[config.mk]
export PLATFORM = asap7
export DESIGN_NAME = rr_arbiter_4
export DESIGN_NICKNAME = d
export VERILOG_FILES = /design/src/rtl/arb_pkg.sv /design/src/rtl/grant_decoder_2_4.sv /design/src/rtl/rr_arbiter_4.sv
export SDC_FILE = /design/constraint.sdc
export NUM_CORES = 1
export LEC_CHECK = 0
export ABC_AREA = 1
export ABC_CLOCK_PERIOD_IN_PS = 677
export BUFFER_PORTS_ARGS = -buffer_cell BUFx2_ASAP7_75t_R
export CAP_MARGIN = 10
export CELL_PAD_IN_SITES_DETAIL_PLACEMENT = 0
export CELL_PAD_IN_SITES_GLOBAL_PLACEMENT = 1
export CORE_ASPECT_RATIO = 0.9
export CORE_MARGIN = 1.2
export CORE_UTILIZATION = 40
export CORNER = TC
export CTS_CLUSTER_SIZE = 12
export DETAILED_ROUTE_END_ITERATION = 16
export PLACE_DENSITY = 0.83
export SLEW_MARGIN = 40
export SYNTH_ARGS = -nofsm -noshare
export SYNTH_HDL_FRONTEND = slang
export SYNTH_SLANG_ARGS = --single-unit
export TNS_END_PERCENT = 10
[constraint.sdc]
# times in ps, capacitances in fF
create_clock -name clk -period 677 [get_ports clk]
set_clock_uncertainty 20 [all_clocks]
set_input_delay 33.85 -clock clk [delete_from_list [all_inputs] [get_ports clk]]
set_output_delay 33.85 -clock clk [all_outputs]
set_load 0.5 [all_outputs]
[src/rtl/arb_pkg.sv]
// Shared definitions for the 4-way round-robin arbiter: requester count,
// index width, FSM state encodings and the round-robin search helper.
package arb_pkg;

    localparam int NUM_REQ = 4;
    localparam int IDX_W   = 2;

    typedef enum logic {
        ARB_IDLE  = 1'b0,
        ARB_GRANT = 1'b1
    } arb_state_t;

    // First set bit of req searching upward from start, wrapping 3 -> 0.
    // Returns start when req is empty; callers only use it when req != 0.
    function automatic logic [IDX_W-1:0] rr_pick(
        input logic [NUM_REQ-1:0] req,
        input logic [IDX_W-1:0]   start
    );
        logic [IDX_W-1:0] idx;
        rr_pick = start;
        // Walk from the farthest candidate back to start so the closest one wins.
        for (int k = NUM_REQ - 1; k >= 0; k--) begin
            idx = start + IDX_W'(k);
            if (req[idx]) rr_pick = idx;
        end
    endfunction

endpackage

[src/rtl/grant_decoder_2_4.sv]
// 2-to-4 one-hot decoder with enable; all-zero output when disabled.
module grant_decoder_2_4
    import arb_pkg::*;
(
    input  logic [IDX_W-1:0]   i_idx,
    input  logic               i_en,
    output logic [NUM_REQ-1:0] o_gnt
);

    // Decode the index to a single hot bit, gated by the enable.
    always_comb begin
        o_gnt = '0;
        if (i_en) o_gnt[i_idx] = 1'b1;
    end

endmodule

[src/rtl/rr_arbiter_4.sv]
// Four-way round-robin arbiter. A winner keeps the grant until it drops its
// request; the grant then moves to the next requester with no idle bubble.
// Optional feature macro: RR_ARB_TIMEOUT_EN -- adds an 8-bit hold counter
// that forces a hand-off after MAX_HOLD granted cycles when others wait.
module rr_arbiter_4
    import arb_pkg::*;
#(
    parameter int MAX_HOLD = 16
) (
    input  logic               clk,
    input  logic               rst_n,
    input  logic [NUM_REQ-1:0] req,
    output logic [NUM_REQ-1:0] gnt,
    output logic [IDX_W-1:0]   gnt_idx,
    output logic               gnt_valid
);

    // MAX_HOLD must fit the 8-bit hold counter and leave room for one hold cycle.
    if (MAX_HOLD < 2 || MAX_HOLD > 255) begin : g_bad_max_hold
        $error("rr_arbiter_4: MAX_HOLD out of range 2..255");
    end

    arb_state_t         r_state, w_state_nxt;
    logic [IDX_W-1:0]   r_idx, w_idx_nxt;
    logic [IDX_W-1:0]   r_ptr, w_ptr_nxt;
    logic [NUM_REQ-1:0] w_self;
    logic [NUM_REQ-1:0] w_other_req;
    logic               w_others;
    logic               w_timeout;
    logic               w_new_grant;

    assign w_self      = NUM_REQ'(1) << r_idx;
    assign w_other_req = req & ~w_self;
    assign w_others    = |w_other_req;

`ifdef RR_ARB_TIMEOUT_EN
    localparam logic [7:0] HOLD_LIM = 8'(MAX_HOLD - 1);

    logic [7:0] r_hold, w_hold_nxt;

    // Force a hand-off only when the hold limit is reached and someone is waiting.
    assign w_timeout = (r_hold == HOLD_LIM) && w_others;

    // Hold counter: clear on each new grant, count while granted, saturate at the limit.
    always_comb begin
        w_hold_nxt = r_hold;
        if (w_new_grant)
            w_hold_nxt = '0;
        else if (r_state == ARB_GRANT && r_hold != HOLD_LIM)
            w_hold_nxt = r_hold + 8'd1;
    end

    // Hold counter register.
    always_ff @(posedge clk or negedge rst_n) begin
        if (!rst_n) r_hold <= '0;
        else        r_hold <= w_hold_nxt;
    end
`else
    assign w_timeout = 1'b0;
`endif

    // Next-state, winner selection and pointer update.
    always_comb begin
        w_state_nxt = r_state;
        w_idx_nxt   = r_idx;
        w_ptr_nxt   = r_ptr;
        w_new_grant = 1'b0;
        case (r_state)
            ARB_IDLE: begin
                if (|req) begin
                    w_state_nxt = ARB_GRANT;
                    w_idx_nxt   = rr_pick(req, r_ptr);
                    w_new_grant = 1'b1;
                end
            end
            ARB_GRANT: begin
                // Other requesters' bits are ignored unless the grantee lets go
                // (or is timed out).
                if (!req[r_idx] || w_timeout) begin
                    if (w_others) begin
                        w_idx_nxt   = rr_pick(w_other_req, r_idx + 1'b1);
                        w_new_grant = 1'b1;
                    end else begin
                        w_state_nxt = ARB_IDLE;
                    end
                end
            end
            default: w_state_nxt = ARB_IDLE;
        endcase
        if (w_new_grant) w_ptr_nxt = w_idx_nxt + 1'b1;
    end

    // State, grantee index and round-robin pointer registers.
    always_ff @(posedge clk or negedge rst_n) begin
        if (!rst_n) begin
            r_state <= ARB_IDLE;
            r_idx   <= '0;
            r_ptr   <= '0;
        end else begin
            r_state <= w_state_nxt;
            r_idx   <= w_idx_nxt;
            r_ptr   <= w_ptr_nxt;
        end
    end

    assign gnt_valid = (r_state == ARB_GRANT);
    assign gnt_idx   = r_idx;

    grant_decoder_2_4 u_dec (
        .i_idx (r_idx),
        .i_en  (gnt_valid),
        .o_gnt (gnt)
    );

endmodule

==> impl_results.md, run 1 <==
* Min Clock Period, post-route at 391.3 ps
* Sink Count at 5
* Share of synthesized cell area in and, or, nand and nor gates at 0.3535
* Period utilisation layout at 0.5780
* Ratio of cells with drive above 1 in the final layout at 0.3701
* Max Slew Vio Count at 0
* Clk pwr share at 0.053
* Post-CTS setup buffer count at 0
* Top cell type's share of synthesized area at 0.1574
* Slowest-stage cell, CP: DFFASRHQNx1
* Total wire length at 200 um
* Leak Pwr at 0.009647 uW
* First-pass DRT Iterations at 2
* CP Max Fanout at 15
* RSZ-0062 raised after global routing: no
* Dominant synthesized flop cell: DFFASRHQNx1
* Port Buffers at 12
* CP Data Required Time at 674 ps
* WS Path Type: register to register
* Most instantiated cells after synthesis: OAI21x1 (15), NAND2x1 (12), AO21x1 (11), INVx1 (11), NOR2x1 (10)
* I/O pin cnt at 13
* Synth area leader: DFFASRHQNx1
* Combinational share of power at 0.783
* R2R depth at 11
* Reg power frac at 0.164
* DRT antenna net count at 0
* Clk Latency, worst-skew pair at 35 ps
* Top cell by count, worst path: NAND2x2
* DIE AREA at 62.23 um^2
* Final number of hold-violating endpoints at 0
* Fillers at 161
* Area delta synth->final at 15.50%
* TritonCTS clock tree: built
* Main combinational cell family by area after synthesis: simple AND/OR/NAND/NOR gates
* Async set-or-reset flop fraction in the synthesized netlist at 1.000
* Hold/Removal Path Class: primary input to asynchronous set/reset pin
* Max-cap violations at 0
* Mean Syn Cell Area at 0.1095 um^2
* Cells after Synth at 110
* Vias per cell at 5.429
* Vias in the first global route at 868
* Power Density at about 13000 mW/mm^2
* 1st-iter DRT viols at 7
* Post-synthesis xor/xnor area fraction at 0.02663
* Register area share after synthesis at 0.1574
* Core Area at 27.82 um^2
* Area contributors post-synth: DFFASRHQNx1 (16%), OAI21x1 (15%), NAND2x1 (8.7%)
* Ys Warns at 1
* Place WS at 285.6 ps
* Longest Clk Path Bufs at 2
* GRT Util Overall at 0.04258
* Final worst setup slack at 285.7 ps
* Antenna diodes at 0
* Relative slew slack at 0.5947
* VDD IR max at 4.738 mV
* Psw at 92.50 uW
* H-tree lvl count at 1
* Most common cell in the netlist: OAI21x1
* DR vias at a little under 900
* Die Y at roughly 7.6 um
* Max Fclk at 2556 MHz
* Final setup vio count at 0
* Die width at 8.183 um
* CP Cell Sequence: INVx2 > AO21x1 > NAND2x2 > NOR2x2 > NOR2x1 > OAI21x1 > OR2x2 > NAND2x2 > NAND2x2 > NAND2x1 > OA21x2
* Synth cell types at 22
* FP Rows at 18
* P_int at 84.43 uW
* CTS Hold Buffers Added at 2
* First-pass GRT wire length at 355 um
* Sw Ratio at 0.5228
* Nets at ~130
* Routed WL per cell at 1.227 um
* Clock root buffer: BUFx2
* Kind of end point of the critical path: register
* GRT Residual Overflow at 0
* Slowest cell delay on critical path at roughly 110 ps
* Synth Cell Area at 12.04 um^2
* Worst Path Arrival at 389 ps
* Startpoint class of the critical path: register
* Final TNS setup at 0 ps
* Initial Utilization at 0.4329
* CTS Buf Count at 3
* Reg clk slew, reported paths at 12 ps
* Post-DP HPWL at between 150 and 200 um
* Remaining DRCs at 0
* Post-CTS sizing at 0
* Seq cells post-synth at 5
* Largest net degree at the start of global routing at 16
* Adder-cell share of the synthesized area at 0
* Routability Congestion at 0.5244
* Post-synthesis compound-gate area fraction at 0.3438
* Run status: completed
* Worst-Margin Slew at 129.7 ps
[final timing paths]
kind                             from         end  slack [ps]
max reg2reg                gnt_idx[0]    r_ptr[0]         286
max in group asynchronous       rst_n    r_ptr[0]         619
min reg2reg                 gnt_valid  gnt_idx[1]          58
min                             rst_n  gnt_idx[1]           2
min in group clk               req[3]   gnt_valid          50
max                        gnt_idx[0]    r_ptr[0]         286
[flip-flops by register name (all words and copies together), names as in the netlist]
signal and count:
gnt_idx 2, r_ptr 2, gnt_valid 1
[power groups by stage]
stage | Sequential, uW | Clock, uW | Combinational (uW)
after global placement | 29.3 | 0 | 139
after floorplan | 17.6 | 0 | 144
after detailed placement | 29.3 | 0 | 139
after global routing | 29.9 | 9.92 | 147
after CTS | 29.2 | 9.44 | 140
final | 29.0 | 9.38 | 139
[cell usage in the layout, fill, tap and decap left out, drive strengths merged]
cell	count
TIEHI	5
DFFASRHQN	5
AO21	11
AND3	4
OAI21	15
NOR2	12
AOI21	7
OA21	6
NAND2	16
INV	14
BUF	18
AND2	9
XOR2	2
OR2	3
[worst max-delay path, delay by kind of cell, from the launching register on]
family | cells | cell delay, ps
AND/OR/NAND/NOR | 7 | 128
flip-flops | 1 | 111
AO/OA/AOI/OAI | 3 | 77
buffers and inverters | 1 | 34
[stage by stage]
| stage | cells | hold WS (ps) | power [uW] | instance area (um^2) | util |
|---|---|---|---|---|---|
| after floorplan | 114 | -7.313 | 161.4 | 12.22 | - |
| after global placement | 157 | 9.800 | 167.8 | 13.47 | 0.4843 |
| after detailed placement | 157 | 10.38 | 168.5 | 13.47 | 0.4843 |
| after CTS | 163 | 1.884 | 178.3 | 13.91 | 0.5000 |
| after global routing | 163 | 2.900 | 186.8 | 13.91 | 0.5000 |
| final | 163 | 2.311 | 176.9 | 13.91 | 0.5000 |
[kinds of logic after synthesis]
kind of cell,Yosys count
buffers and inverters,19
AND/OR/NAND/NOR,44
XOR/XNOR,2
AO/OA/AOI/OAI,39
flip-flops,5
other,1
[area by class of cell]
| type | instances | area [um^2] | share of cell area |
|---|---|---|---|
| Tie cell | 5 | 0.2187 | 0.01572 |
| Timing Repair Buffer | 14 | 1.021 | 0.07338 |
| Multi-Input combinational cell | 85 | 8.719 | 0.6268 |
| Sequential cell | 5 | 1.895 | 0.1363 |
| Tap cell | 36 | 1.050 | 0.07547 |
| Inverter | 14 | 0.7144 | 0.05136 |
| Clock buffer | 4 | 0.2916 | 0.02096 |
[per-layer routing]
layer	track usage	wire [um]
M4	0.006605	8
M3	0.08384	96
M7	0	0
M5	0.01446	5
M6	0	0
M2	0.1018	89
No activity file was read; power rests on OpenSTA's default activity.
==> run 2, diff against run 1 <==
Settings changed: ABC_AREA 1 to 0, ABC_CLOCK_PERIOD_IN_PS 677 to 390, PLACE_DENSITY 0.83 to 0.85.
Clock period 677 ps to 390 ps, I/O delays scaled along.
==> impl_results.md, run 2 <==
* Cell Count Post-Placement at 115 (-27%)
* Port Buffers at 12 (unchanged)
* Routed WL per cell at 1.418 um (+16%)
* Clk Latency, worst-skew pair at 35 ps (about the same)
* Seq cells post-synth at 5 (unchanged)
* Relative slew slack at 0.7187 (+0.1239)
* Max Fclk at 3374 MHz (+32%)
* Async set-or-reset flop fraction in the synthesized netlist at 1.000 (unchanged)
* Vias in the first global route at 633 (-27%)
* Routability Congestion at 0.4569 (-13%)
* Initial Utilization at 0.4437 (+0.01078)
* Area after DPL at 10.03 um^2 (-26%)
* VDD IR max at 4.002 mV (-16%)
* Leading cell types in the layout, fill and taps excluded: BUFx2 (19), INVx1 (11), AO21x1 (8)
* CP Cell Sequence: INVx1 > AND2x2 > AND4x1 > AO211x2 > OR3x1 > AO31x2
* I/O pin cnt at 13 (unchanged)
* Die width at 7.325 um (-10%)
* Worst-Margin Slew at 90.03 ps (-39.65 ps)
* Final TNS setup at 0 ps (unchanged)
* Kind of end point of the critical path: register
* RSZ-0062 raised after global routing: no
* FP Rows at 15 (-3)
* Post-DP HPWL at 136.7 um (-22%)
* GRT Residual Overflow at 0 (unchanged)
* Synth cell types at 29 (+32%)
* Slowest-stage cell, CP: DFFASRHQNx1
* TritonCTS clock tree: built
* Area delta synth->final at 20.71%
* Hold/Removal Path Class: primary input to asynchronous set/reset pin
* Post-CTS setup buffer count at 0 (unchanged)
* Sink Count at 5 (unchanged)
* Reg clk slew, reported paths at 13 ps (about the same)
* Startpoint class of the critical path: register
* Fillers at 115 (-29%)
* DRT antenna net count at 0 (unchanged)
* Top cell type's share of synthesized area at 0.2170 (+0.05964)
* Period utilisation layout at 0.7600 (+0.1820)
* CTS Buf Count at 3 (unchanged)
* Layout Utilization at 0.5356 (+0.03556)
* Dominant synthesized flop cell: DFFASRHQNx1
* Core Area at 19.68 um^2 (-29%)
* Fin area at 10.54 um^2 (-24%)
* Min Clock Period, post-route at 296.4 ps (-94.89 ps)
* Mean Syn Cell Area at 0.1164 um^2 (+6.4%)
* Synth area leader: DFFASRHQNx1
* Max Slew Vio Count at 0 (unchanged)
* Final number of hold-violating endpoints at 0 (unchanged)
* CP Data Required Time at 389 ps (-286 ps)
* Ys Warns at 1 (unchanged)
* Leak Pwr at 0.006914 uW (-28%)
* Area contributors post-synth: DFFASRHQNx1 (22%), AO21x1 (8.0%), INVx1 (5.5%)
* R2R Path Start: gnt_valid
* Final setup vio count at 0 (unchanged)
* Synth Cell Area at 8.733 um^2 (-27%)
* 1st-iter DRT viols at 39 (+32)
* Remaining DRCs at 0 (unchanged)
* First-pass GRT wire length at 283 um (-20%)
* Worst R2R End: r_ptr[1]
* H-tree lvl count at 1 (unchanged)
* Cell family with most CP delay: flip-flops
* Reg2Reg Setup Slack at 94 ps (-192 ps)
* R2R depth at 6 (-5)
* Clock root buffer: BUFx2
* Register area share after synthesis at 0.2170 (+0.05964)
* WS Path Type: register to register
* DR vias at 742 (-16%)
* Die Y at 6.833 um (-10%)
* Largest net degree at the start of global routing at 15 (-1)
* Max-cap violations at 0 (unchanged)
* Most instantiated cells after synthesis: INVx1 (11), AO21x1 (8), DFFASRHQNx1 (5), OR3x1 (5)
* Vias per cell at 6.082 (+12%)
* Worst Path Arrival at 295 ps (-94 ps)
* Multi-input logic area at 5.599 um^2 (-36%)
* Ratio of cells with drive above 1 in the final layout at 0.3696 (-0.0005135)
* Run status: completed
* Non-Filler Instances at 122 (-25%)
* GRT Util Overall at 0.04453 (+0.001949)
* Register area at 1.895 um^2 (unchanged)
* DIE AREA at 50.05 um^2 (-20%)
* Cells after Synth at 75 (-32%)
* Nets at 99 (-26%)
* CP Max Fanout at 10 (-5)
* WP buf/inv at 1 (unchanged)
* Commonest non-fill, non-tap cell in the layout: BUFx2
* First-pass DRT Iterations at 2 (unchanged)
* Antenna diodes at 0 (unchanged)
* Power Density at 12080 mW/mm^2 (-5.1%)
* Total wire length at 173 um (-14%)
* Most common cell in the netlist: INVx1
* Slowest cell delay on critical path at 93 ps (-18 ps)
* Longest Clk Path Bufs at 2 (unchanged)
[run 2: worst register-to-register path: stages (launching register included)]
cell	delay (ps)
DFFASRHQNx1	93
INVx1	35
AND2x2	27
AND4x1	32
AO211x2	30
OR3x1	22
AO31x2	21
[run 2: how the worst max path moves through the flow]
stage	endpoint	depth (start not counted)	start
after floorplan	r_ptr[1]	6	gnt_idx[1]
after global placement	r_ptr[1]	6	gnt_valid
after detailed placement	r_ptr[1]	6	gnt_valid
after CTS	r_ptr[1]	6	gnt_valid
after global routing	r_ptr[1]	6	gnt_valid
final	r_ptr[1]	6	gnt_valid
[run 2: cell families after synthesis]
family          after synthesis  synth area share
other cells                   1          0.005008
buf+inv                      18            0.1369
flops                         5            0.2170
simple gates                 24            0.2588
compound gates               27            0.3823
[run 2: timing repair]
| item | CTS | global route |
|---|---|---|
| hold buffers | 3 | 0 |
| gates resized for setup | 0 | 0 |
| setup endpoints to repair | 0 | 0 |
| hold endpoints to repair | 5 | 0 |
[run 2: power breakdown]
part           total, uW  switching, uW  internal [uW]  leakage (uW)
clock network       16.4           6.14           10.3      0.000273
logic               77.6           35.3           42.3       0.00571
registers           33.3           9.48           23.8      0.000928
total                127           50.9           76.4       0.00691
[run 2: final cells by class]
type / count / area share
inverters: 11 / 0.04564
clock buffers: 4 / 0.02766
repair buffers: 16 / 0.1120
tie cells: 5 / 0.02075
multi-input cells: 51 / 0.5311
well taps: 30 / 0.08299
flip-flops and latches: 5 / 0.1798
[run 2: metal layers]
metal | wire length, um | GRT usage | up-vias
M7 | 0 | 0 | -
M6 | 0 | 0 | 0
M5 | 9 | 0.01633 | 0
M1 | - | - | 295
M3 | 80 | 0.08628 | 40
M2 | 68 | 0.1050 | 400
M4 | 15 | 0.008643 | 7
[run 2: per-stage QoR]
stage | hold WS [ps] | total power (uW) | setup slack, ps
finish | 3.458 | 127.3 | 93.61
detailed placement | -4.494 | 111.2 | 96.06
global route | 5.134 | 134.3 | 86.12
floorplan | -21.66 | 96.19 | 118.6
CTS | 3.034 | 128.1 | 94.33
global placement | -4.677 | 110.7 | 98.83
==> run 3, diff against run 2 <==
Settings changed: ABC_CLOCK_PERIOD_IN_PS 390 to 270, CORE_UTILIZATION 40 to 37, PLACE_DENSITY 0.85 to 0.83.
Clock period 390 ps to 270 ps, I/O delays scaled along.
==> impl_results.md, run 3 (synthesis results as in run 2) <==
* Run status: completed
* P_int at 121.4 uW (+59%)
* FP Rows at 16 (+1)
* Power Density at 17260 mW/mm^2 (+43%)
* Post-DP HPWL at 143 um (+4.6%)
* M4 usage at 0.01233 (+0.003684)
* DIE AREA at 52.71 um^2 (+5.3%)
* Worst-Margin Slew at 54.96 ps (-35.07 ps)
* Leading cell types in the layout, fill and taps excluded: BUFx2 (20), INVx1 (10), AO21x1 (8), BUFx3 (6)
* Die Y at 7.009 um (+2.6%)
* Total wire length at 184 um (+6.4%)
* RSZ-0062 raised after global routing: yes
* Vias in the first global route at 653 (+3.2%)
* Core Area at 21.93 um^2 (+11%)
* Min Clock Period, post-route at 268.7 ps (-27.66 ps)
* Worst Path Arrival at 266 ps (-29 ps)
* Largest net degree at the start of global routing at 14 (-1)
* 1st-iter DRT viols at 6 (-85%)
* Design Power at 197.0 uW (+55%)
* Final number of hold-violating endpoints at 0 (unchanged)
* CP Max Fanout at 12 (+2)
* CP Cell Sequence: BUFx6f > NAND2x1 > OA211x2 > AO21x1 > OAI21x1 > AND2x2 > AO31x2
* Clock root buffer: BUFx2
* First-pass DRT Iterations at 2 (unchanged)
* Fin area at 11.42 um^2 (+8.3%)
* Fillers at 128 (+11%)
* GRT Util Overall at 0.04397 (-0.0005580)
* CTS Buf Count at 3 (unchanged)
* I/O pin cnt at 13 (unchanged)
* Ratio of cells with drive above 1 in the final layout at 0.4300 (+0.06043)
* Cell Count Post-Placement at 123 (+7.0%)
* H-tree lvl count at 1 (unchanged)
* DRT antenna net count at 0 (unchanged)
* Area after DPL at 10.75 um^2 (+7.1%)
* Slowest cell delay on critical path at 67 ps (-27 ps)
* M2 usage at 0.1009 (-0.004137)
* Port Buffers at 12 (unchanged)
* Initial Utilization at 0.3983 (-0.04542)
* Relative slew slack at 0.8283 (+0.1096)
* Routability Congestion at 0.4593 (+0.53%)
* Sw Ratio at 0.3839 (-0.01592)
* Leak Pwr at 0.008176 uW (+18%)
* Sink Count at 5 (unchanged)
* VDD IR max at 4.914 mV (+23%)
* Psw at 75.64 uW (+49%)
* Die width at 7.521 um (+2.7%)
* Final setup vio count at 0 (unchanged)
* TritonCTS clock tree: built
* GR peak layer: M2
* Period utilisation layout at 0.9953 (+0.2353)
* Slowest-stage cell, CP: DFFASRHQNx1
* Commonest non-fill, non-tap cell in the layout: BUFx2
* Combinational share of power at 0.656 (+0.047)
* Remaining DRCs at 0 (unchanged)
* First-pass GRT wire length at 300 um (+6.0%)
* Vias per cell at 5.848 (-3.8%)
* Post-CTS sizing at 0 (unchanged)
* Clk Latency, worst-skew pair at 36 ps (about the same)
* Max Fclk at 3721 MHz (+10%)
* Antenna diodes at 0 (unchanged)
* Non-Filler Instances at 132 (+8.2%)
* Max Slew Vio Count at 0 (unchanged)
* Kind of end point of the critical path: register
* Clk pwr share at 0.120 (-0.009)
* Hold/Removal Path Class: primary input to asynchronous set/reset pin
* Startpoint class of the critical path: register
* DR vias at 772 (+4.0%)
* Routed WL per cell at 1.394 um (-1.7%)
* Longest Clk Path Bufs at 2 (unchanged)
* Area delta synth->final at 30.72%
* Max-cap violations at 0 (unchanged)
* CP Data Required Time at 267 ps (-122 ps)
* Final worst setup slack at 1.268 ps (-92.34 ps)
* Nets at 107 (+8.1%)
* Reg power frac at 0.223 (-0.039)
* GRT Residual Overflow at 0 (unchanged)
* WS Path Type: register to register
* Place WS at 5.855 ps (-90.21 ps)
* Reg clk slew, reported paths at 13 ps (about the same)
* GRT M3 Usage at 0.07518 (-0.01110)
[run 3: cell count changes in the layout (fill, tap and decap cells not counted)]
cell	change
BUFx3	+5
BUFx2	+1
INVx1	-1
INVx2	+1
BUFx6f	+2
[run 3: area by class of cell]
cell class	count	area, um^2	share of cell area
flip-flops and latches	5	1.895	0.1660
well taps	32	0.9331	0.08174
clock buffers	4	0.2916	0.02554
multi-input cells	51	5.599	0.4904
inverters	11	0.4957	0.04342
repair buffers	24	1.983	0.1737
tie cells	5	0.2187	0.01916
[run 3: repair_timing]
item,4_1_cts,5_1_grt
setup buffers,0,1
hold buffers,4,0
setup endpoints to repair,0,1
hold endpoints to repair,5,0
[run 3: final timing paths]
kind / from / slack (ps) / depth (start not counted) / to
max in group asynchronous: rst_n / 200 / 5 / r_ptr[1]
worst max-delay path: gnt_idx[1] / 1 / 7 / r_ptr[1]
min in group clk: req[3] / 14 / 4 / gnt_idx[1]
worst max register to register: gnt_idx[1] / 1 / 7 / r_ptr[1]
worst min register to register: r_ptr[0] / 69 / 2 / r_ptr[0]
worst min-delay path: rst_n / 12 / 5 / gnt_idx[1]
[run 3: stage by stage]
stage	hold WS, ps	setup TNS, ps	util
detailed placement	-9.995	0	0.4900
finish	12.11	0	0.5206
CTS	12.20	0	0.5166
floorplan	-27.66	0	-
global route	12.68	-4.050	0.5206
global placement	-10.00	0	0.4900
[run 3: worst max-delay path: cells and delay by family (launching register included)]
family | cells | cell delay [ps]
buf+inv | 1 | 29
compound gates | 4 | 100
flops | 1 | 67
simple gates | 2 | 33
[run 3: routing by layer]
layer | vias to the layer above | routed length [um]
M1 | 311 | -
M2 | 404 | 77
M3 | 47 | 84
M4 | 10 | 10
M5 | 0 | 11
M6 | 0 | 0
M7 | - | 0
[run 3: power by group through the flow]
| stage | combinational (uW) | clock [uW] | sequential (uW) |
|---|---|---|---|
| 2_1_floorplan | 97.4 | 0 | 42.7 |
| 3_3_place_gp | 126 | 0 | 44.3 |
| 3_5_place_dp | 126 | 0 | 44.4 |
| 4_1_cts | 127 | 23.9 | 44.2 |
| 5_1_grt | 137 | 25.4 | 44.9 |
| 6_report | 129 | 23.7 | 44.0 |
